--- src/rtl/prio_pkg.sv ---
// ============================================================================
// Module      : prio_pkg
// Description : Index/one-hot widths and decode helper shared by both ends of
//               the 4-to-2 priority-encoder link.
// Revision    : 1.0 - initial release
// ============================================================================
`default_nettype none

package prio_pkg;

    localparam int IDX_W    = 2;
    localparam int ONEHOT_W = 4;

    typedef logic [IDX_W-1:0]    idx_t;
    typedef logic [ONEHOT_W-1:0] onehot_t;

    function automatic onehot_t dec_idx(input idx_t idx);
        return onehot_t'(1) << idx;
    endfunction

endpackage

`default_nettype wire

--- src/rtl/prio_dec_2to4_buf_if.sv ---
// ============================================================================
// Module      : prio_dec_2to4_buf_if
// Description : Encoder-side input, consumer handshake and debug status of
//               the buffered 2-to-4 decoder.
// Revision    : 1.0 - initial release
// ============================================================================
`default_nettype none

interface prio_dec_2to4_buf_if
    import prio_pkg::*;
#(
    parameter int DEPTH = 2,
    parameter int CNT_W = 8
);

    idx_t                   q;
    logic                   v;
    logic                   in_ready;
    onehot_t                y;
    logic                   y_valid;
    logic                   y_ready;
    logic [$clog2(DEPTH):0] level;
    logic [CNT_W-1:0]       drop_cnt;

    modport master (
        output q, v, y_ready,
        input  in_ready, y, y_valid, level, drop_cnt
    );

    modport slave (
        input  q, v, y_ready,
        output in_ready, y, y_valid, level, drop_cnt
    );

endinterface

`default_nettype wire

--- src/rtl/prio_idx_fifo.sv ---
// ============================================================================
// Module      : prio_idx_fifo
// Description : Small FIFO of encoded indices; full/empty come from level.
// Revision    : 1.0 - initial release
// ============================================================================
`default_nettype none

module prio_idx_fifo
    import prio_pkg::*;
#(
    parameter int DEPTH = 2
) (
    input  wire logic                   clk,
    input  wire logic                   rst,
    input  wire logic                   push,
    input  wire idx_t                   wdata,
    input  wire logic                   pop,
    output idx_t                        rdata,
    output logic [$clog2(DEPTH):0]      level
);

    localparam int c_PTR_W = $clog2(DEPTH);
    localparam int c_LVL_W = $clog2(DEPTH) + 1;

    idx_t               r_mem [DEPTH];
    logic [c_PTR_W-1:0] r_wr_ptr;
    logic [c_PTR_W-1:0] r_rd_ptr;
    logic [c_LVL_W-1:0] r_level;

    // Storage is not reset; nothing reads it while level is zero.
    always_ff @(posedge clk) begin
        if (push) begin
            r_mem[r_wr_ptr] <= wdata;
        end
    end

    always_ff @(posedge clk) begin
        if (rst) begin
            r_wr_ptr <= '0;
            r_rd_ptr <= '0;
            r_level  <= '0;
        end else begin
            if (push) begin
                r_wr_ptr <= r_wr_ptr + c_PTR_W'(1);
            end
            if (pop) begin
                r_rd_ptr <= r_rd_ptr + c_PTR_W'(1);
            end
            case ({push, pop})
                2'b10:   r_level <= r_level + c_LVL_W'(1);
                2'b01:   r_level <= r_level - c_LVL_W'(1);
                default: r_level <= r_level;
            endcase
        end
    end

    assign rdata = r_mem[r_rd_ptr];
    assign level = r_level;

endmodule

`default_nettype wire

--- src/rtl/prio_dec_2to4_buf.sv ---
// ============================================================================
// Module      : prio_dec_2to4_buf
// Description : Buffers encoded indices and presents their one-hot decode to
//               a valid/ready consumer; counts cycles lost to a full buffer.
// Revision    : 1.0 - initial release
// ============================================================================
`default_nettype none

module prio_dec_2to4_buf
    import prio_pkg::*;
#(
    parameter int DEPTH = 2,
    parameter int CNT_W = 8
) (
    input  wire logic             clk,
    input  wire logic             rst,
    prio_dec_2to4_buf_if.slave    bus
);

    localparam int                 c_LVL_W = $clog2(DEPTH) + 1;
    localparam logic [c_LVL_W-1:0] c_FULL  = c_LVL_W'(DEPTH);

    logic               w_push;
    logic               w_pop;
    logic               w_in_ready;
    logic               w_y_valid;
    idx_t               w_rdata;
    logic [c_LVL_W-1:0] w_level;
    logic [CNT_W-1:0]   r_drop_cnt;

    // A pop in the same cycle never frees a slot for a push when full.
    assign w_in_ready = (w_level != c_FULL) & ~rst;
    assign w_push     = bus.v & w_in_ready;
    assign w_y_valid  = (w_level != '0);
    assign w_pop      = w_y_valid & bus.y_ready;

    prio_idx_fifo #(
        .DEPTH (DEPTH)
    ) u_fifo (
        .clk   (clk),
        .rst   (rst),
        .push  (w_push),
        .wdata (bus.q),
        .pop   (w_pop),
        .rdata (w_rdata),
        .level (w_level)
    );

    always_ff @(posedge clk) begin
        if (rst) begin
            r_drop_cnt <= '0;
        end else if (bus.v && !w_in_ready && !(&r_drop_cnt)) begin
            r_drop_cnt <= r_drop_cnt + CNT_W'(1);
        end
    end

    assign bus.in_ready = w_in_ready;
    assign bus.y_valid  = w_y_valid;
    assign bus.y        = w_y_valid ? dec_idx(w_rdata) : '0;
    assign bus.level    = w_level;
    assign bus.drop_cnt = r_drop_cnt;

endmodule

`default_nettype wire

--- src/flat_wrapper.sv ---
// flat-port wrapper written by rule: the top's interface ports become plain ports
module prio_dec_2to4_buf_flat import prio_pkg::*;
#(
    parameter int DEPTH = 2,
    parameter int CNT_W = 8
)
  (clk, rst, bus_q, bus_v, bus_y_ready, bus_in_ready, bus_y, bus_y_valid, bus_level, bus_drop_cnt);
  prio_dec_2to4_buf_if #(.DEPTH(DEPTH), .CNT_W(CNT_W)) bus_i ();
  input  wire logic clk;
  input  wire logic rst;
  input wire logic [$bits(bus_i.q)-1:0] bus_q;
  input wire logic [$bits(bus_i.v)-1:0] bus_v;
  input wire logic [$bits(bus_i.y_ready)-1:0] bus_y_ready;
  output wire logic [$bits(bus_i.in_ready)-1:0] bus_in_ready;
  output wire logic [$bits(bus_i.y)-1:0] bus_y;
  output wire logic [$bits(bus_i.y_valid)-1:0] bus_y_valid;
  output wire logic [$bits(bus_i.level)-1:0] bus_level;
  output wire logic [$bits(bus_i.drop_cnt)-1:0] bus_drop_cnt;
  assign bus_i.q = bus_q;
  assign bus_i.v = bus_v;
  assign bus_i.y_ready = bus_y_ready;
  assign bus_in_ready = bus_i.in_ready;
  assign bus_y = bus_i.y;
  assign bus_y_valid = bus_i.y_valid;
  assign bus_level = bus_i.level;
  assign bus_drop_cnt = bus_i.drop_cnt;
  prio_dec_2to4_buf #(.DEPTH(DEPTH), .CNT_W(CNT_W)) u_core (.clk(clk), .rst(rst), .bus(bus_i));
endmodule
--- config.mk ---
export PLATFORM = ihp-sg13g2
export DESIGN_NAME = prio_dec_2to4_buf_flat
export DESIGN_NICKNAME = d
export VERILOG_FILES = /design/src/rtl/prio_pkg.sv /design/src/rtl/prio_dec_2to4_buf_if.sv /design/src/rtl/prio_idx_fifo.sv /design/src/rtl/prio_dec_2to4_buf.sv /design/src/flat_wrapper.sv
export SDC_FILE = /design/constraint.sdc
export NUM_CORES = 1
export LEC_CHECK = 0
export BUFFER_PORTS_ARGS = -buffer_cell sg13g2_buf_2
export CAP_MARGIN = 10
export CORE_MARGIN = 20
export CORE_UTILIZATION = 40
export CTS_BUF_LIST = sg13g2_buf_4 sg13g2_buf_8
export DETAILED_ROUTE_END_ITERATION = 10
export SLEW_MARGIN = 5
export SYNTH_ARGS = -nofsm -noshare
export SYNTH_HDL_FRONTEND = slang
export SYNTH_HIERARCHICAL = 1
export SYNTH_SLANG_ARGS = --single-unit
--- constraint.sdc ---
create_clock -name clk -period 2.7 [get_ports clk]
set_clock_uncertainty 0.1 [all_clocks]
set_input_delay 0.27 -clock clk [delete_from_list [all_inputs] [get_ports clk]]
set_output_delay 0.27 -clock clk [all_outputs]
set_load 0.02 [all_outputs]
==> results of run 1 <==
## logic make-up after synthesis
logic type / count (synthesis) / share of synthesized area, %
simple gates: 43 / 24.3
other cells: 2 / 0.908
xor+xnor: 4 / 3.63
compound gates: 15 / 9.31
mux: 7 / 7.95
flops: 17 / 52.1
buf+inv: 5 / 1.82
## final timing paths
| check | end | slack (ns) | depth (start not counted) |
|---|---|---|---|
| setup / recovery | u_core/u_fifo/r_mem[0][1] | 1.39 | 4 |
| hold / removal | u_core/u_fifo/r_wr_ptr | 0.17 | 2 |
| setup reg to reg | u_core/u_fifo/r_mem[0][1] | 1.39 | 4 |
| hold reg to reg | u_core/u_fifo/r_mem[0][1] | 0.22 | 1 |
## cell type report
cell class	count	share of cell area, %
multi-input combinational	69	36.2
tie	17	6.19
clock inverter	3	0.819
timing repair buffer	22	9.92
inverter	5	1.46
sequential	17	41.8
clock buffer	5	3.64
## cells in the final DEF (no fill, tap or decap), types with 6 or more instances in the layout
cell type / count
inv_1: 7
o21ai_1: 6
a21oi_1: 6
nand2_1: 7
buf_2: 21
tiehi: 17
nor2_1: 11
dfrbpq_1: 17
mux2_1: 7
## through the flow
stage / utilization [%] / total power [mW] / instance area (um^2)
final: 52.4 / 0.764 / 1990
after global routing: 52.4 / 0.809 / 1990
after CTS: 52.4 / 0.775 / 1990
after detailed placement: 50.1 / 0.641 / 1910
after global placement: 50.1 / 0.635 / 1910
after floorplan: - / 0.576 / 1710
## metal layers
layer / vias to the layer above / part of all wire (%)
Metal5: - / 0
Metal4: 0 / 1.3
Metal3: 14 / 43
Metal2: 330 / 56
Metal1: 410 / -
## report_power, final
| group | switching, mW | internal, mW |
|---|---|---|
| sequential | 0.0273 | 0.414 |
| combinational | 0.101 | 0.0910 |
| clock | 0.0601 | 0.0712 |
## sequential cells by signal (all words and copies together) (netlist names), named ones only
signal and cells:
u_core/u_fifo/level 2, u_core/u_fifo/r_wr_ptr 1, u_core/bus.drop_cnt 8, u_core/u_fifo/r_rd_ptr 1, u_core/u_fifo/r_mem 4
==> metrics.cfg, run 1 <==
[detailed_routing]
ant_nets=0
routedWlPerCell_um=20.3
wl_metal4_um=37
vias_per_cell=5.46
routed-wl-metal3_mm=1.20
drt_iter0_markers=37
drc=0
drt_wl_total_mm=2.80
wl_metal2_mm=1.57
first_pass_iters=4
num_vias=754

[clock_network]
cts_setup_buffers=0
path_clk_slew_ns=0.04
h-tree-depth=2
clock_path_buffers=2
clockRootBuffer=buf_4
clock-sinks=17
postCtsResizedCells=0
insertion_delay_ns=0.19
numCtsBuffers=5
postCtsHoldBufs=0
cts_tree=done

[outcome]
status=completed

[logic_synthesis]
syn_area_um2=1600
ys_types=24
yosysMostFrequentCell=dfrbpq_1
synthTopCellsByArea=dfrbpq_1 (52%), mux2_1 (7.9%), nor2_1 (5.0%)
ys.flop_type=dfrbpq_1
synthTopCellsByCount=dfrbpq_1 (17), nor2_1 (11), mux2_1 (7), nand2_1 (7)
synth_top_cell_area_share_pct=52.1
yosys_warnings=5
ys_ff_latch=17
yosysSeqAreaShare_pct=52.1
synth_top_cell_by_area=dfrbpq_1
avgSynthCellArea_um2=17.2
syn_inst=93

[sta]
grt_setup_unrepaired=false
min_period_ns=1.31
max_freq_ghz=0.766
setup_viol=0
slew-limit-headroom_pct=84.9
tns_ns=0
drv_fanout=0
whs_ns=0.171
hold_viol_final=0
min_period_over_period_pct=48.4
drv_slew=0
worst_pin_slew_ns=0.379
finalWorstSetupSlack_ns=1.39

[finish]
fillers=235
diodes=0
multiInputGateArea_um2=722
syn_to_final_growth_pct=24.7
final_cells=138
drive_gt1_share_pct=20.3
fin_nets=143
regArea_um2=833

[power_and_ir_drop]
max-vdd-ir-drop_v=0.00277
p_leak_nw=117
p_per_area_nw_per_um2=383

[min_path]
hold_start=rst
min_path_type=in -> reg

[floorplanning]
chipHeight_um=103
ios=22
tapCellCount=0
rows=16
die_w_um=103
die_area_um2=10700
initial_core_util_pct=42.0
design.core.area_um2=3800

[grt]
grt_util_metal2_pct=10.8
grt_antenna_before_repair=0
grt.busiest_layer=Metal2
grt_max_degree=9
grt_pass1_vias=748
grt_pass1_wl_mm=4.58
grtUsagemetal4_pct=0
grt_usage_pct=4.02
gr-usage-metal3_pct=5.94
grt-ovfl-total=0

[critical_path]
endpoint_kind=flip-flop
path_class=reg -> reg
crit_family=simple AND/OR/NAND/NOR gates
reg2reg_from=u_core/u_fifo/level[1]
required_ns=2.67
path_cells=nor2b_2 > nor3_1 > nor2b_1 > mux2_1
arrival_ns=1.28
cp-start-kind=flip-flop
path_buf_inv=0
worstPathMaxFanout=6
critPathMaxStageDelay_ns=0.31
critPathLaunch=u_core/u_fifo/level[1]
crit_slowest_cell=nor3_1

[placed_design]
port_buffers=21
pre_cts_ws_ns=1.33
place.gp.congestion=0.508
dp_cells=130
hpwl_mm=2.20

[flow_run]
cap_violations=0

Note: power is estimated with default switching activity, not from simulation.
==> inputs of run 2 (changes only) <==
--- a/config.mk
+++ b/config.mk
@@ -11,6 +11,7 @@
 export CORE_UTILIZATION = 40
 export CTS_BUF_LIST = sg13g2_buf_4 sg13g2_buf_8
 export DETAILED_ROUTE_END_ITERATION = 10
+export PLACE_DENSITY = 0.65
 export SLEW_MARGIN = 5
 export SYNTH_ARGS = -nofsm -noshare
 export SYNTH_HDL_FRONTEND = slang
==> constraint.sdc (replaced) <==
create_clock -name clk -period 1.2 [get_ports clk]
set_clock_uncertainty 0.1 [all_clocks]
set_input_delay 0.12 -clock clk [delete_from_list [all_inputs] [get_ports clk]]
set_output_delay 0.12 -clock clk [all_outputs]
set_load 0.02 [all_outputs]
==> metrics.cfg, run 2 (synthesis results as in run 1) <==
[outcome]
status=completed  ; unchanged

[clock_network]
insertion_delay_ns=0.18  ; was 0.19 ns
clock-sinks=17  ; unchanged
cts_tree=done  ; unchanged
clock_path_buffers=2  ; unchanged
numCtsBuffers=5  ; unchanged
h-tree-depth=2  ; unchanged
postCtsResizedCells=0  ; unchanged
clockRootBuffer=buf_4  ; unchanged
path_clk_slew_ns=0.04  ; about the same

[finish]
fillers=221  ; was 235
drive_gt1_share_pct=20.6  ; was 20.3%
final_cell_mix=buf_2 (21), dfrbpq_1 (17), tiehi (17)  ; unchanged
largest_reg_flops=8  ; unchanged
syn_to_final_growth_pct=26.6  ; was 24.7%
diodes=0  ; unchanged
mostFrequentLayoutCell=buf_2  ; unchanged
fin_nets=146  ; was 143

[sta]
max_freq_ghz=0.867  ; was 0.766 GHz
finalWorstSetupSlack_ns=0.0465  ; was 1.39 ns
slew-limit-headroom_pct=91.5  ; was 84.9%
tns_ns=0  ; unchanged
hold_viol_final=0  ; unchanged
setup_viol=0  ; unchanged
drv_fanout=0  ; unchanged
min_period_ns=1.15  ; was 1.31 ns
drv_slew=0  ; unchanged
worst_pin_slew_ns=0.212  ; was 0.379 ns
grt_setup_unrepaired=false  ; unchanged
min_period_over_period_pct=96.1  ; was 48.4%

[floorplanning]
die_area_um2=10700  ; unchanged
design.core.area_um2=3800  ; unchanged
tapCellCount=0  ; unchanged
die_w_um=103  ; unchanged
rows=16  ; unchanged
chipHeight_um=103  ; unchanged
ios=22  ; unchanged
initial_core_util_pct=42.0  ; unchanged

[critical_path]
reg2reg_from=u_core/u_fifo/level[1]  ; unchanged
required_ns=1.17  ; was 2.67 ns
path_buf_inv=0  ; unchanged
critPathLaunch=u_core/u_fifo/level[1]  ; unchanged
endpoint_kind=flip-flop  ; unchanged
cp-start-kind=flip-flop  ; unchanged
critical_path_depth=5  ; was 4
crit_end=u_core/u_fifo/level[1]  ; was u_core/u_fifo/r_mem[0][1]
worstPathMaxFanout=6  ; unchanged
path_class=reg -> reg  ; unchanged
crit_slowest_cell=dfrbpq_1  ; was nor3_1
reg2reg_slack_ns=0.05  ; was 1.39 ns
arrival_ns=1.12  ; was 1.28 ns
crit_family=simple AND/OR/NAND/NOR gates  ; unchanged
reg2reg_to=u_core/u_fifo/level[1]  ; was u_core/u_fifo/r_mem[0][1]
reg2reg_depth=5  ; was 4
critPathMaxStageDelay_ns=0.22  ; was 0.31 ns
path_cells=nor2b_2 > nor3_2 > nor2b_1 > a22oi_1 > mux2_1  ; was nor2b_2 > nor3_1 > nor2b_1 > mux2_1

[power_and_ir_drop]
p_per_area_nw_per_um2=856  ; was 383 nW/um^2
max-vdd-ir-drop_v=0.00666  ; was 0.00277 V
p_leak_nw=118  ; was 117 nW
p_total_mw=1.73  ; was 0.764 mW

[detailed_routing]
routed-wl-metal3_mm=1.11  ; was 1.20 mm
first_pass_iters=4  ; unchanged
routedWlPerCell_um=19.9  ; was 20.3 um
ant_nets=0  ; unchanged
drt_iter0_markers=51  ; was 37
top_layer_used=Metal4  ; unchanged
num_vias=763  ; was 754
drt_wl_total_mm=2.80  ; about the same
drc=0  ; unchanged
wl_metal2_mm=1.63  ; was 1.57 mm
vias_per_cell=5.41  ; was 5.46
wl_metal4_um=63  ; was 37 um

[grt]
grt_usage_pct=3.98  ; was 4.02%
grt_max_degree=9  ; unchanged
grt_pass1_wl_mm=4.51  ; was 4.58 mm
grt_pass1_vias=760  ; was 748
grt_antenna_before_repair=0  ; unchanged
grt-ovfl-total=0  ; unchanged

[min_path]
hold_start=rst  ; unchanged
min_path_type=in -> reg  ; unchanged

[placed_design]
hpwl_mm=2.26  ; was 2.20 mm
port_buffers=21  ; unchanged
pre_cts_ws_ns=0.0728  ; was 1.33 ns
place.gp.congestion=0.508  ; unchanged

[flow_run]
cap_violations=0  ; unchanged

run 2: area by class of cell:
cell class / count / area [um^2] / share of cell area [%]
Timing Repair Buffer: 25 / 220 / 10.9
Clock inverter: 3 / 16.3 / 0.807
Inverter: 5 / 29.0 / 1.43
Multi-Input combinational cell: 69 / 729 / 36.1
Tie cell: 17 / 123 / 6.10
Sequential cell: 17 / 833 / 41.2
Clock buffer: 5 / 72.6 / 3.59
run 2: worst min path at each step:
stage	to	depth (start not counted)
after floorplan	u_core/bus.drop_cnt[5]	1
after global placement	u_core/bus.drop_cnt[5]	2
after detailed placement	u_core/bus.drop_cnt[5]	2
after CTS	u_core/bus.drop_cnt[5]	2
after global routing	u_core/bus.drop_cnt[5]	2
final	u_core/bus.drop_cnt[5]	2
run 2: report_power, final:
| part | internal (mW) | total, mW | switching (mW) |
|---|---|---|---|
| registers | 0.931 | 0.992 | 0.0610 |
| clock network | 0.160 | 0.291 | 0.130 |
| logic | 0.211 | 0.449 | 0.238 |
| total | 1.30 | 1.73 | 0.429 |
run 2: metal layers:
layer | global-route usage [%] | up-vias
Metal5 | 0 | -
Metal4 | 0 | 0
Metal3 | 5.53 | 14
Metal2 | 11.2 | 331
Metal1 | - | 418
run 2: what timing repair did:
| item | 4_1_cts | 5_1_grt |
|---|---|---|
| setup endpoints to repair | 0 | 1 |
| setup buffers | 0 | 1 |
| hold buffers | 0 | 0 |
run 2: stage by stage:
stage                     cells  hold WS, ns  utilization (%)  cell area [um^2]
after detailed placement    132        0.214             50.7              1930
after floorplan             108       0.0758                -              1710
final                       141       0.0193             53.2              2020
after global placement      132        0.212             50.7              1930
after global routing        141       0.0177             53.2              2020
after CTS                   140       0.0142             53.0              2020
==> inputs of run 3 (changes only) <==
--- a/config.mk
+++ b/config.mk
@@ -11,7 +11,6 @@
 export CORE_UTILIZATION = 40
 export CTS_BUF_LIST = sg13g2_buf_4 sg13g2_buf_8
 export DETAILED_ROUTE_END_ITERATION = 10
-export PLACE_DENSITY = 0.65
 export SLEW_MARGIN = 5
 export SYNTH_ARGS = -nofsm -noshare
 export SYNTH_HDL_FRONTEND = slang
==> constraint.sdc (replaced) <==
create_clock -name clk -period 1.08 [get_ports clk]
set_clock_uncertainty 0.1 [all_clocks]
set_input_delay 0.108 -clock clk [delete_from_list [all_inputs] [get_ports clk]]
set_output_delay 0.108 -clock clk [all_outputs]
set_load 0.02 [all_outputs]
==> metrics.cfg, run 3 (synthesis results as in run 1) <==
[detailed_routing]
vias_per_cell=5.11  ; was 5.41
first_pass_iters=4  ; unchanged
drt_wl_total_mm=2.98  ; was 2.80 mm
num_vias=767  ; was 763
drc=0  ; unchanged
routedWlPerCell_um=19.8  ; was 19.9 um
drt_iter0_markers=29  ; was 51
ant_nets=0  ; unchanged

[finish]
mostFrequentLayoutCell=buf_2  ; unchanged
final_cells=150  ; was 141
fin_nets=155  ; was 146
drive_gt1_share_pct=28.0  ; was 20.6%
fillers=224  ; was 221
syn_to_final_growth_pct=34.1  ; was 26.6%
finalInstanceArea_um2=2140  ; was 2020 um^2
diodes=0  ; unchanged
largest_reg_flops=8  ; unchanged
final_cell_mix=buf_2 (23), tiehi (17), dfrbpq_1 (14)  ; was buf_2 (21), dfrbpq_1 (17), tiehi (17)

[floorplanning]
die_w_um=103  ; unchanged
rows=16  ; unchanged
chipHeight_um=103  ; unchanged
tapCellCount=0  ; unchanged
design.core.area_um2=3800  ; unchanged
ios=22  ; unchanged
die_area_um2=10700  ; unchanged
initial_core_util_pct=42.0  ; unchanged

[min_path]
min_path_type=in -> reg  ; unchanged
holdPathStages=2  ; unchanged

[grt]
grt_max_degree=9  ; unchanged
grt_util_metal2_pct=11.8  ; was 11.2%
grt_pass1_vias=762  ; was 760
grt-ovfl-total=0  ; unchanged
gr-usage-metal3_pct=5.70  ; was 5.53%
grt_usage_pct=4.16  ; was 3.98%
grt_antenna_before_repair=0  ; unchanged
grtUsagemetal4_pct=0  ; unchanged
grt.busiest_layer=Metal2  ; unchanged
grt_pass1_wl_mm=4.64  ; was 4.51 mm

[sta]
min_period_over_period_pct=97.6  ; was 96.1%
slew-limit-headroom_pct=93.1  ; was 91.5%
grt_setup_unrepaired=true  ; was false
finalWorstSetupSlack_ns=0.0258  ; was 0.0465 ns
drv_slew=0  ; unchanged
worst_pin_slew_ns=0.173  ; was 0.212 ns
min_period_ns=1.05  ; was 1.15 ns
drv_fanout=0  ; unchanged
max_freq_ghz=0.949  ; was 0.867 GHz
hold_viol_final=0  ; unchanged
tns_ns=0  ; unchanged
setup_viol=0  ; unchanged

[placed_design]
port_buffers=21  ; unchanged
place.gp.congestion=0.500  ; was 0.508
dp_cells=137  ; was 132
place_area_um2=1970  ; was 1930 um^2
hpwl_mm=2.35  ; was 2.26 mm
pre_cts_ws_ns=-0.00606  ; was 0.0728 ns

[clock_network]
clockRootBuffer=buf_4  ; unchanged
numCtsBuffers=5  ; unchanged
path_clk_slew_ns=0.04  ; about the same
h-tree-depth=2  ; unchanged
cts_tree=done  ; unchanged
insertion_delay_ns=0.19  ; was 0.18 ns
clock-sinks=17  ; unchanged
clock_path_buffers=2  ; unchanged

[power_and_ir_drop]
max-vdd-ir-drop_v=0.00515  ; was 0.00666 V
p_leak_nw=111  ; was 118 nW
p_per_area_nw_per_um2=933  ; was 856 nW/um^2

[critical_path]
arrival_ns=1.02  ; was 1.12 ns
endpoint_kind=flip-flop  ; unchanged
path_class=reg -> reg  ; unchanged
required_ns=1.05  ; was 1.17 ns
worstPathMaxFanout=6  ; unchanged
reg2reg_depth=5  ; unchanged
cp-start-kind=flip-flop  ; unchanged

[flow_run]
cap_violations=0  ; unchanged

[outcome]
status=completed  ; unchanged

run 3: cell types whose count changed in the layout (fill, tap and decap cells not counted), moves of 2 or more:
| cell | change |
|---|---|
| nor2b_1 | -2 |
| nand2_2 | +2 |
| buf_2 | +2 |
| dlygate4sd3_1 | +2 |
| nand2_1 | -2 |
| dfrbpq_1 | -3 |
| dfrbpq_2 | +3 |
| nor2b_2 | +2 |
| buf_1 | +5 |
run 3: area by class of cell:
| cell class | instances | area, um^2 | share of cell area, % |
|---|---|---|---|
| clock buffers | 5 | 72.6 | 3.39 |
| clock inverters | 3 | 16.3 | 0.762 |
| inverters | 5 | 29.0 | 1.35 |
| multi-input cells | 69 | 757 | 35.3 |
| flip-flops and latches | 17 | 838 | 39.1 |
| tie cells | 17 | 123 | 5.76 |
| repair buffers | 34 | 307 | 14.3 |
run 3: critical path: stages (launching register included):
cell	delay [ns]
dfrbpq_2	0.20
nor2b_2	0.10
nor3_2	0.17
nor2b_2	0.15
a22oi_1	0.07
mux2_1	0.15
run 3: path summary, 6_finish.rpt:
kind	from	end	slack, ns
worst max-delay path	u_core/u_fifo/level[1]	u_core/u_fifo/level[1]	0.03
worst min-delay path	bus_q[1]	u_core/u_fifo/r_mem[1][1]	0.02
worst max register to register	u_core/u_fifo/level[1]	u_core/u_fifo/level[1]	0.03
worst min register to register	u_core/u_fifo/r_mem[1][1]	u_core/u_fifo/r_mem[1][1]	0.22
run 3: stage by stage:
step	total power, mW	util (%)	hold slack [ns]
2_1_floorplan	1.45	-	0.0638
3_3_place_gp	1.61	51.7	0.200
3_5_place_dp	1.63	51.7	0.203
4_1_cts	1.97	54.4	0.00313
5_1_grt	2.10	56.3	0.0129
6_report	2.00	56.3	0.0236
run 3: timing repair:
item,in CTS,in global routing
setup buffers,1,2
hold buffers,0,2
pin swaps,0,3
gates resized for setup,1,10
hold endpoints to repair,0,1
setup endpoints to repair,2,11
run 3: power breakdown:
part           switching, mW  total (mW)  internal (mW)
Combinational          0.295       0.571          0.276
Sequential            0.0583        1.10           1.04
Clock                  0.151       0.329          0.178
run 3: per-layer routing:
metal | vias up | wire length, um
Metal1 | 434 | -
Metal2 | 319 | 1760
Metal3 | 14 | 1160
Metal4 | 0 | 59
Metal5 | - | 0
